`src/rtl/bidir_bus_pkg.sv`:
```
// Shared definitions for the bidirectional pad-bus controller:
// state encoding, timing-counter width and drive-direction flag values.
package bidir_bus_pkg;

    localparam int CNT_W = 4;

    localparam logic [2:0] ST_IDLE    = 3'd0;
    localparam logic [2:0] ST_TURN    = 3'd1;
    localparam logic [2:0] ST_W_SETUP = 3'd2;
    localparam logic [2:0] ST_W_STB   = 3'd3;
    localparam logic [2:0] ST_W_HOLD  = 3'd4;
    localparam logic [2:0] ST_R_SETUP = 3'd5;
    localparam logic [2:0] ST_R_STB   = 3'd6;

    localparam logic DIR_READ  = 1'b0;
    localparam logic DIR_WRITE = 1'b1;

endpackage

```
`src/rtl/bidir_bus_ctrl.sv`:
```
// Core-side sequencer for a tristate parallel bus: setup/strobe/hold phases
// with released-bus turnaround cycles whenever the drive direction flips.
module bidir_bus_ctrl
    import bidir_bus_pkg::*;
#(
    parameter int DATA_WIDTH   = 8,
    parameter int ADDR_WIDTH   = 8,
    parameter int SETUP_CYCLES = 1,
    parameter int STB_CYCLES   = 2,
    parameter int TURN_CYCLES  = 1
) (
    input  logic                  clk,
    input  logic                  reset,
    input  logic                  req_valid,
    input  logic                  req_write,
    input  logic [ADDR_WIDTH-1:0] req_addr,
    input  logic [DATA_WIDTH-1:0] req_wdata,
    output logic                  req_ready,
    output logic                  rsp_valid,
    output logic [DATA_WIDTH-1:0] rsp_rdata,
    output logic [ADDR_WIDTH-1:0] bus_addr,
    output logic                  bus_we,
    output logic                  bus_stb,
    output logic [DATA_WIDTH-1:0] pad_i,
    output logic [DATA_WIDTH-1:0] pad_t,
    input  logic [DATA_WIDTH-1:0] pad_o
);

    localparam logic [CNT_W-1:0] SETUP_LD = CNT_W'(SETUP_CYCLES - 1);
    localparam logic [CNT_W-1:0] STB_LD   = CNT_W'(STB_CYCLES - 1);
    localparam logic [CNT_W-1:0] TURN_LD  = CNT_W'(TURN_CYCLES - 1);

    logic [2:0]       r_state;
    logic [2:0]       w_state_nxt;
    logic [CNT_W-1:0] r_cnt;
    logic [CNT_W-1:0] w_cnt_nxt;
    logic             r_dir;
    logic             w_accept;
    logic             w_cnt_done;
    logic             w_last_rstb;

    assign w_accept    = req_valid && req_ready;
    assign w_cnt_done  = (r_cnt == '0);
    assign w_last_rstb = (r_state == ST_R_STB) && w_cnt_done;

    // r_dir already holds the new direction while in TURN (updated at accept).
    always_comb begin
        // NOTE: every variable gets a default first so no path can infer a latch.
        w_state_nxt = r_state;
        w_cnt_nxt   = w_cnt_done ? r_cnt : r_cnt - 1'b1;
        case (r_state)
            ST_IDLE: begin
                if (w_accept) begin
                    if (req_write != r_dir) begin
                        w_state_nxt = ST_TURN;
                        w_cnt_nxt   = TURN_LD;
                    end else begin
                        w_state_nxt = req_write ? ST_W_SETUP : ST_R_SETUP;
                        w_cnt_nxt   = SETUP_LD;
                    end
                end
            end
            ST_TURN: begin
                if (w_cnt_done) begin
                    w_state_nxt = (r_dir == DIR_WRITE) ? ST_W_SETUP : ST_R_SETUP;
                    w_cnt_nxt   = SETUP_LD;
                end
            end
            ST_W_SETUP: begin
                if (w_cnt_done) begin
                    w_state_nxt = ST_W_STB;
                    w_cnt_nxt   = STB_LD;
                end
            end
            ST_W_STB: begin
                if (w_cnt_done) begin
                    w_state_nxt = ST_W_HOLD;
                    w_cnt_nxt   = '0;
                end
            end
            ST_W_HOLD: w_state_nxt = ST_IDLE;
            ST_R_SETUP: begin
                if (w_cnt_done) begin
                    w_state_nxt = ST_R_STB;
                    w_cnt_nxt   = STB_LD;
                end
            end
            ST_R_STB: begin
                if (w_cnt_done) w_state_nxt = ST_IDLE;
            end
            default: begin
                w_state_nxt = ST_IDLE;
                w_cnt_nxt   = '0;
            end
        endcase
    end

    // Outputs are decoded from the next state so they change on the same edge.
    always_ff @(posedge clk) begin
        // NOTE: sequential state is written with non-blocking assignments only.
        if (reset) begin
            r_state   <= ST_IDLE;
            r_cnt     <= '0;
            r_dir     <= DIR_READ;
            req_ready <= 1'b1;
            rsp_valid <= 1'b0;
            rsp_rdata <= '0;
            bus_addr  <= '0;
            bus_we    <= 1'b0;
            bus_stb   <= 1'b0;
            pad_i     <= '0;
            pad_t     <= '1;
        end else begin
            r_state   <= w_state_nxt;
            r_cnt     <= w_cnt_nxt;
            req_ready <= (w_state_nxt == ST_IDLE);
            rsp_valid <= (w_state_nxt == ST_IDLE) && (r_state != ST_IDLE);
            bus_stb   <= (w_state_nxt inside {ST_W_STB, ST_R_STB});
            bus_we    <= (w_state_nxt inside {ST_W_SETUP, ST_W_STB, ST_W_HOLD});
            if (w_accept) begin
                r_dir    <= req_write;
                bus_addr <= req_addr;
                if (req_write) pad_i <= req_wdata;
            end
            // In IDLE pad_t is left alone: parked driven after a write, released after a read.
            if (w_state_nxt inside {ST_TURN, ST_R_SETUP, ST_R_STB})
                pad_t <= '1;
            else if (w_state_nxt inside {ST_W_SETUP, ST_W_STB, ST_W_HOLD})
                pad_t <= '0;
            if (w_last_rstb) rsp_rdata <= pad_o;
        end
    end

endmodule
```
`config.mk`:
```
export PLATFORM = asap7
export DESIGN_NAME = bidir_bus_ctrl
export DESIGN_NICKNAME = d
export VERILOG_FILES = /design/src/rtl/bidir_bus_pkg.sv /design/src/rtl/bidir_bus_ctrl.sv
export SDC_FILE = /design/constraint.sdc
export NUM_CORES = 1
export LEC_CHECK = 0
export ABC_AREA = 1
export ABC_CLOCK_PERIOD_IN_PS = 400
export BUFFER_PORTS_ARGS = -buffer_cell BUFx2_ASAP7_75t_R
export CAP_MARGIN = 25
export CORE_AREA = 2 2 9.9 10.1
export CORNER = WC
export DETAILED_ROUTE_END_ITERATION = 8
export DIE_AREA = 0 0 11.9 12.1
export HOLD_SLACK_MARGIN = 6.0
export PLACE_DENSITY = 0.86
export SLEW_MARGIN = 20
export SYNTH_ARGS = -nofsm -noshare
export SYNTH_HDL_FRONTEND = slang
export SYNTH_SLANG_ARGS = --single-unit
```
`constraint.sdc`:
```
# times in ps, capacitances in fF
create_clock -name clk -period 400 [get_ports clk]
set_input_delay 20 -clock clk [delete_from_list [all_inputs] [get_ports clk]]
set_output_delay 20 -clock clk [all_outputs]
set_load 2 [all_outputs]
```
==> metrics.txt, run 1 <==
top cells by count, synth=41 x INVx1, 37 x DFFHQNx1, 33 x NAND2x1; Critical Path AT=between 400 and 500 ps; ys flop type=DFFHQNx1; final-stage net count=382; top-count cell post-synth=INVx1; Max Fclk=between 2 and 3 GHz; Final Power=roughly 350 uW; post-DP HPWL=between 400 and 500 um; simple-gate portion of the synthesized area=0.2516; post-synth top area cell=DFFHQNx1; placed cell area=approximately 34 um^2; gpl congestion=between 0.5 and 0.6; dpl ws=-1.356 ps; total CTS buffers=5; Core ar.=about 60 um^2; Port Buffers=63; Yosys warnings=1; register area share after synthesis=0.3702; Pwr Density=~8900 nW/um^2; crit start category=flip-flop; routed wire length per instance=between 1.5 and 2 um; width of the chip=~12 um; # IOs=64; # rows=29; Post-Syn Area=around 29 um^2; number of global-route vias before repair=2,200; GRT M3 Usage=0.1073; ant diodes=0; max-slew violations=0; drt drc=0; drt first pass iters=4; critical path required time=approximately 460 ps; Rel. slew slack=0.6563; post-synthesis register bit count=37; IR drop worst, VDD=0.002407 V; first-pass GRT wire length=roughly 1000 um; via/cell ratio=between 5 and 6; Max Clock Skew=about 7 ps; Adder-Cell Fraction of Synth Area=0; CTS Root Cell=BUFx2; CP Class=reg2reg; Syn Nets=around 270; GRT Util Overall=0.05285; MaxCap Viol Count=0; largest net degree at the start of global routing=26; Final setup viols=0; period utilisation layout=0.9914; Antenna Nets Post-Route=0; fin crit period=a little under 400 ps; total clock sinks=37; clk buf depth=2; via count=between 2,000 and 2,500; die area=about 140 um^2; top cell type's share of synthesized area=0.3702; Yosys cell types=22; clock insertion delay at the later pin of the skew report=78 ps; global routing usage on M2=0.09590; htree depth=2; Worst-path clk slew=approximately 53 ps; final non-filler cell total=slightly above 400; xor/xnor share of the synthesized area=0; global routing's busiest layer=M3; post-synthesis compound-gate area fraction=0.2166; Area growth, synth to finish=36.62%; Worst-Margin Slew=between 100 and 150 ps; synth top area cells=DFFHQNx1 37%, NAND2x1 9.9%, OA211x2 7.2%; Initial Util=0.4754; Synth Instances=246; Async S/R FF share, synth=0; worst hold path type=in2reg; Post-Route WL=between 600 and 700 um; final worst setup slack=3.432 ps; status=finished clean; critical-path maximum fanout=4; Die Y=12.10 um; Mean Syn Cell Area=around 0.12 um^2; post-route cell area=between 30 and 40 um^2; placed cell count=approximately 350; Worst setup EP type=flip-flop; largest family of logic cells by synthesized area=simple AND/OR/NAND/NOR gates; final hold vios=0; share of cells above drive strength 1=0.5746; total grt overflow=0; grt M4 use=0.03250; leakage=538.9 nW; 1st-iter DRT viols=34; RSZ-0062 raised after global routing=true; CTS tree=built
==> power breakdown <==
part	switching (mW)	internal (mW)	total [mW]
clock network	0.0279	0.0333	0.0612
logic	0.0971	0.0786	0.176
registers	0.00650	0.110	0.117
==> logic make-up after synthesis <==
logic type             Yosys count
flip-flops                      37
AND/OR/NAND/NOR                 73
AO/OA/AOI/OAI                   57
buffers and inverters           79
==> worst max-delay path: stages, from the launching register on <==
cell and delay, ps:
DFFHQNx1 90, BUFx6f 39, INVx2 24, AND3x2 57
NAND2x1 20, NAND2x1 31, NOR2x2 29, AOI21x1 34
OAI21x1 26, NAND2x2 24
==> state kept, by name (all words and copies together), names as in the netlist <==
| name | count |
|---|---|
| rsp_valid | 1 |
| bus_we | 1 |
| r_state | 3 |
| pad_i | 8 |
| r_dir | 1 |
| r_cnt | 4 |
| bus_stb | 1 |
| rsp_rdata | 8 |
| req_ready | 1 |
| bus_addr | 8 |
| pad_t | 1 |
==> placed cells by master (no fill, tap or decap) <==
cell type,synthesis,routed
BUFx2,28,128
INVx1,41,39
DFFHQNx1,37,37
NAND2x1,33,31
OA21x2,19,19
OA211x2,18,18
NOR2x1,18,17
OAI21x1,11,11
NAND2x2,6,8
BUFx3,3,8
INVx2,4,6
NOR2x2,4,5
BUFx6f,1,5
AO21x1,4,4
AOI21x1,4,4
NOR3x1,4,3
AND2x2,3,3
OR3x1,2,2
NAND3x1,1,1
AND3x2,0,1
NOR3x2,0,1
AND3x1,2,1
AOI211x1,1,1
BUFx24,0,1
BUFx4f,2,1
==> cell type report <==
| cell class | instances | area [um^2] |
|---|---|---|
| clock buffers | 8 | 0.9477 |
| multi-input cells | 130 | 13.97 |
| inverters | 45 | 2.056 |
| repair buffers | 135 | 10.37 |
| fillers | 277 | 21.49 |
| well taps | 58 | 1.691 |
| flip-flops and latches | 37 | 10.79 |
==> repair_timing <==
action                                  4_1_cts  5_1_grt
endpoints found under the setup margin        2        2
hold buffers                                 31       10
endpoints found under the hold margin        26       10
cloned                                        0        0
setup buffers                                 7        6
gates resized for setup                       0       10
pin swaps                                     1       13
==> routing by layer <==
| metal | vias up | routed length, um |
|---|---|---|
| M2 | 1158 | 209 |
| M5 | 0 | 40 |
| M3 | 116 | 312 |
| M4 | 46 | 62 |
| M6 | 0 | 0 |
| M1 | 959 | - |
| M7 | - | 0 |
==> final timing paths <==
kind / cells after the start / startpoint / slack, ps / to
worst min register to register: 2 / bus_addr[1] / 100 / bus_addr[1]
worst min-delay path: 4 / req_addr[0] / 18 / bus_addr[0]
worst max-delay path: 9 / r_state[0] / 3 / pad_t[6]
worst max register to register: 9 / r_state[0] / 3 / pad_t[6]
==> metrics by stage <==
step | utilization | hold WS, ps | setup TNS [ps]
after floorplan | - | 59.28 | 0
after global placement | 0.5546 | 75.78 | 0
after detailed placement | 0.5546 | 76.35 | -1.356
after CTS | 0.6169 | 6.116 | 0
after global routing | 0.6495 | 11.14 | -9.899
final | 0.6495 | 17.89 | 0
No activity file was read; power rests on OpenSTA's default activity.
==> run 2, diff against run 1 <==
--- a/config.mk
+++ b/config.mk
@@ -14,8 +14,10 @@
 export DETAILED_ROUTE_END_ITERATION = 8
 export DIE_AREA = 0 0 11.9 12.1
 export HOLD_SLACK_MARGIN = 6.0
+export MAX_ROUTING_LAYER = M5
 export PLACE_DENSITY = 0.86
 export SLEW_MARGIN = 20
 export SYNTH_ARGS = -nofsm -noshare
 export SYNTH_HDL_FRONTEND = slang
 export SYNTH_SLANG_ARGS = --single-unit
+export TNS_END_PERCENT = 30
==> metrics.txt, run 2 (same netlist as run 1, synthesis figures left out) <==
status=finished clean (unchanged); hold path endpoint=bus_addr[3] (was bus_addr[0]); placed cell count=349 (unchanged); via count=2,272 (was 2,279); number of global-route vias before repair=2,159 (was 2,200); Port Buffers=63 (unchanged); grt M4 use=0.03420 (was 0.03250); final non-filler cell total=407 (was 413); 1st-iter DRT viols=78 (was 34); die area=144.0 um^2 (unchanged); Post-Route WL=621 um (was 624 um); ant diodes=0 (unchanged); crit start category=flip-flop (unchanged); Final Core Density=0.6354 (was 0.6495); Max Fclk=2.518 GHz (was 2.522 GHz); IR drop worst, VDD=0.002709 V (was 0.002407 V); period utilisation layout=0.9929 (was 0.9914); # IOs=64 (unchanged); global routing usage on M2=0.09211 (was 0.09590); gpl congestion=0.5654 (was 0.5262); CTS tree=built (unchanged); Critical Path AT=454 ps (was 453 ps); global routing's busiest layer=M3 (unchanged); wire length on M4=73 um (was 62 um); post-DP HPWL=450.8 um (was 453.8 um); clock insertion delay at the later pin of the skew report=77 ps (was 78 ps); dpl ws=-3.450 ps (was -1.356 ps); GRT Util Overall=0.06789 (was 0.05285); max-slew violations=0 (unchanged); R2R Path End=pad_t[6] (unchanged); most frequent cells in the layout=126 x BUFx2, 38 x INVx1, 37 x DFFHQNx1 (was 128 x BUFx2, 39 x INVx1, 37 x DFFHQNx1); R2R depth=9 (unchanged); critical path required time=457 ps (was 456 ps); biggest regs=bus_addr (8), pad_i (8), rsp_rdata (8) (unchanged); largest net degree at the start of global routing=26 (unchanged); total clock sinks=37 (unchanged); Final Power=347.6 uW (was 354.4 uW); total grt overflow=0 (unchanged); Hold Path Stages=4 (unchanged); final hold vios=0 (unchanged); GRT M3 Usage=0.1000 (was 0.1073); width of the chip=11.90 um (unchanged); CP Class=reg2reg (unchanged); via/cell ratio=5.582 (was 5.518); Antenna Nets Post-Route=0 (unchanged); Worst-path clk slew=53 ps (about the same); M2 wire length=205 um (was 209 um); final-stage net count=377 (was 382); Area growth, synth to finish=33.67% (was 36.62%); CTS Root Cell=BUFx2 (unchanged); Reg2Reg Setup Slack=3 ps (about the same); drt first pass iters=4 (unchanged); Die Y=12.10 um (unchanged); Final setup viols=0 (unchanged); MaxCap Viol Count=0 (unchanged); # rows=29 (unchanged); htree depth=2 (unchanged); Worst-Margin Slew=234.8 ps (was 110.0 ps); fin crit period=397.2 ps (was 396.6 ps); leakage=519.4 nW (was 538.9 nW); worst hold path type=in2reg (unchanged); hold_sp=req_addr[3] (was req_addr[0]); share of cells above drive strength 1=0.5616 (was 0.5746); Reg-to-Reg Start=r_state[1] (was r_state[0]); Pwr Density=8923 nW/um^2 (was 8900 nW/um^2); total CTS buffers=5 (unchanged); routed wire length per instance=1.526 um (was 1.511 um); Worst setup EP type=flip-flop (unchanged); Rel. slew slack=0.2662 (was 0.6563); Core ar.=61.31 um^2 (unchanged); commonest non-fill, non-tap cell in the layout=BUFx2 (unchanged); Max Clock Skew=6.742 ps (was 7.154 ps); critical-path maximum fanout=6 (was 4); RSZ-0062 raised after global routing=true (unchanged); first-pass GRT wire length=975 um (was 1002 um); worst setup path startpoint=r_state[1] (was r_state[0]); M3 Routed Length=291 um (was 312 um); drt drc=0 (unchanged); clk buf depth=2 (unchanged); final worst setup slack=2.847 ps (was 3.432 ps); Initial Util=0.4754 (unchanged)
[run 2: metal layers]
metal,part of all wire,up-vias
M6,0,0
M3,0.47,131
M5,0.082,0
M2,0.33,1149
M1,-,948
M7,0,-
M4,0.12,44
[run 2: power breakdown]
part,internal [mW],total [mW],switching (mW)
clock network,0.0331,0.0614,0.0283
registers,0.110,0.117,0.00680
logic,0.0747,0.169,0.0938
[run 2: worst max-delay path, stage by stage, from the launching register on]
cell	delay [ps]
DFFHQNx1	124
BUFx3	50
NAND2x2	21
NAND2x2	26
NOR2x1	20
NOR2x1	25
NOR2x1	28
AOI21x1	34
OAI21x1	27
NAND2x2	20
[run 2: worst max path at each step]
stage                     endpoint  slack (ps)  cells past startpoint
after global routing      pad_t[6]         -13                      9
after global placement    pad_t[6]         0.7                      8
after CTS                 pad_t[6]        0.06                      9
after floorplan           pad_t[6]           2                      8
after detailed placement  pad_t[6]          -3                      8
final                     pad_t[6]           3                      9
[run 2: final cells by class]
class                   instances  area (um^2)
clock buffers                   7       0.9185
multi-input cells             130        13.76
fillers                       285        22.35
well taps                      58        1.691
repair buffers                130        9.725
inverters                      45        2.070
flip-flops and latches         37        10.79
[run 2: what timing repair did]
action | in CTS | in global routing
setup buffers | 5 | 5
endpoints found under the setup margin | 2 | 3
pin swaps | 1 | 8
gates resized for setup | 0 | 8
gates cloned | 0 | 0
hold buffers | 25 | 16
endpoints found under the hold margin | 26 | 16
[run 2: through the flow]
step	instance area, um^2	hold slack [ps]	TNS (ps)
finish	38.96	19.09	0
global route	38.96	13.44	-22.32
CTS	37.19	7.827	0
detailed placement	34.00	76.07	-3.450
global placement	34.00	75.77	0
floorplan	29.20	59.28	0
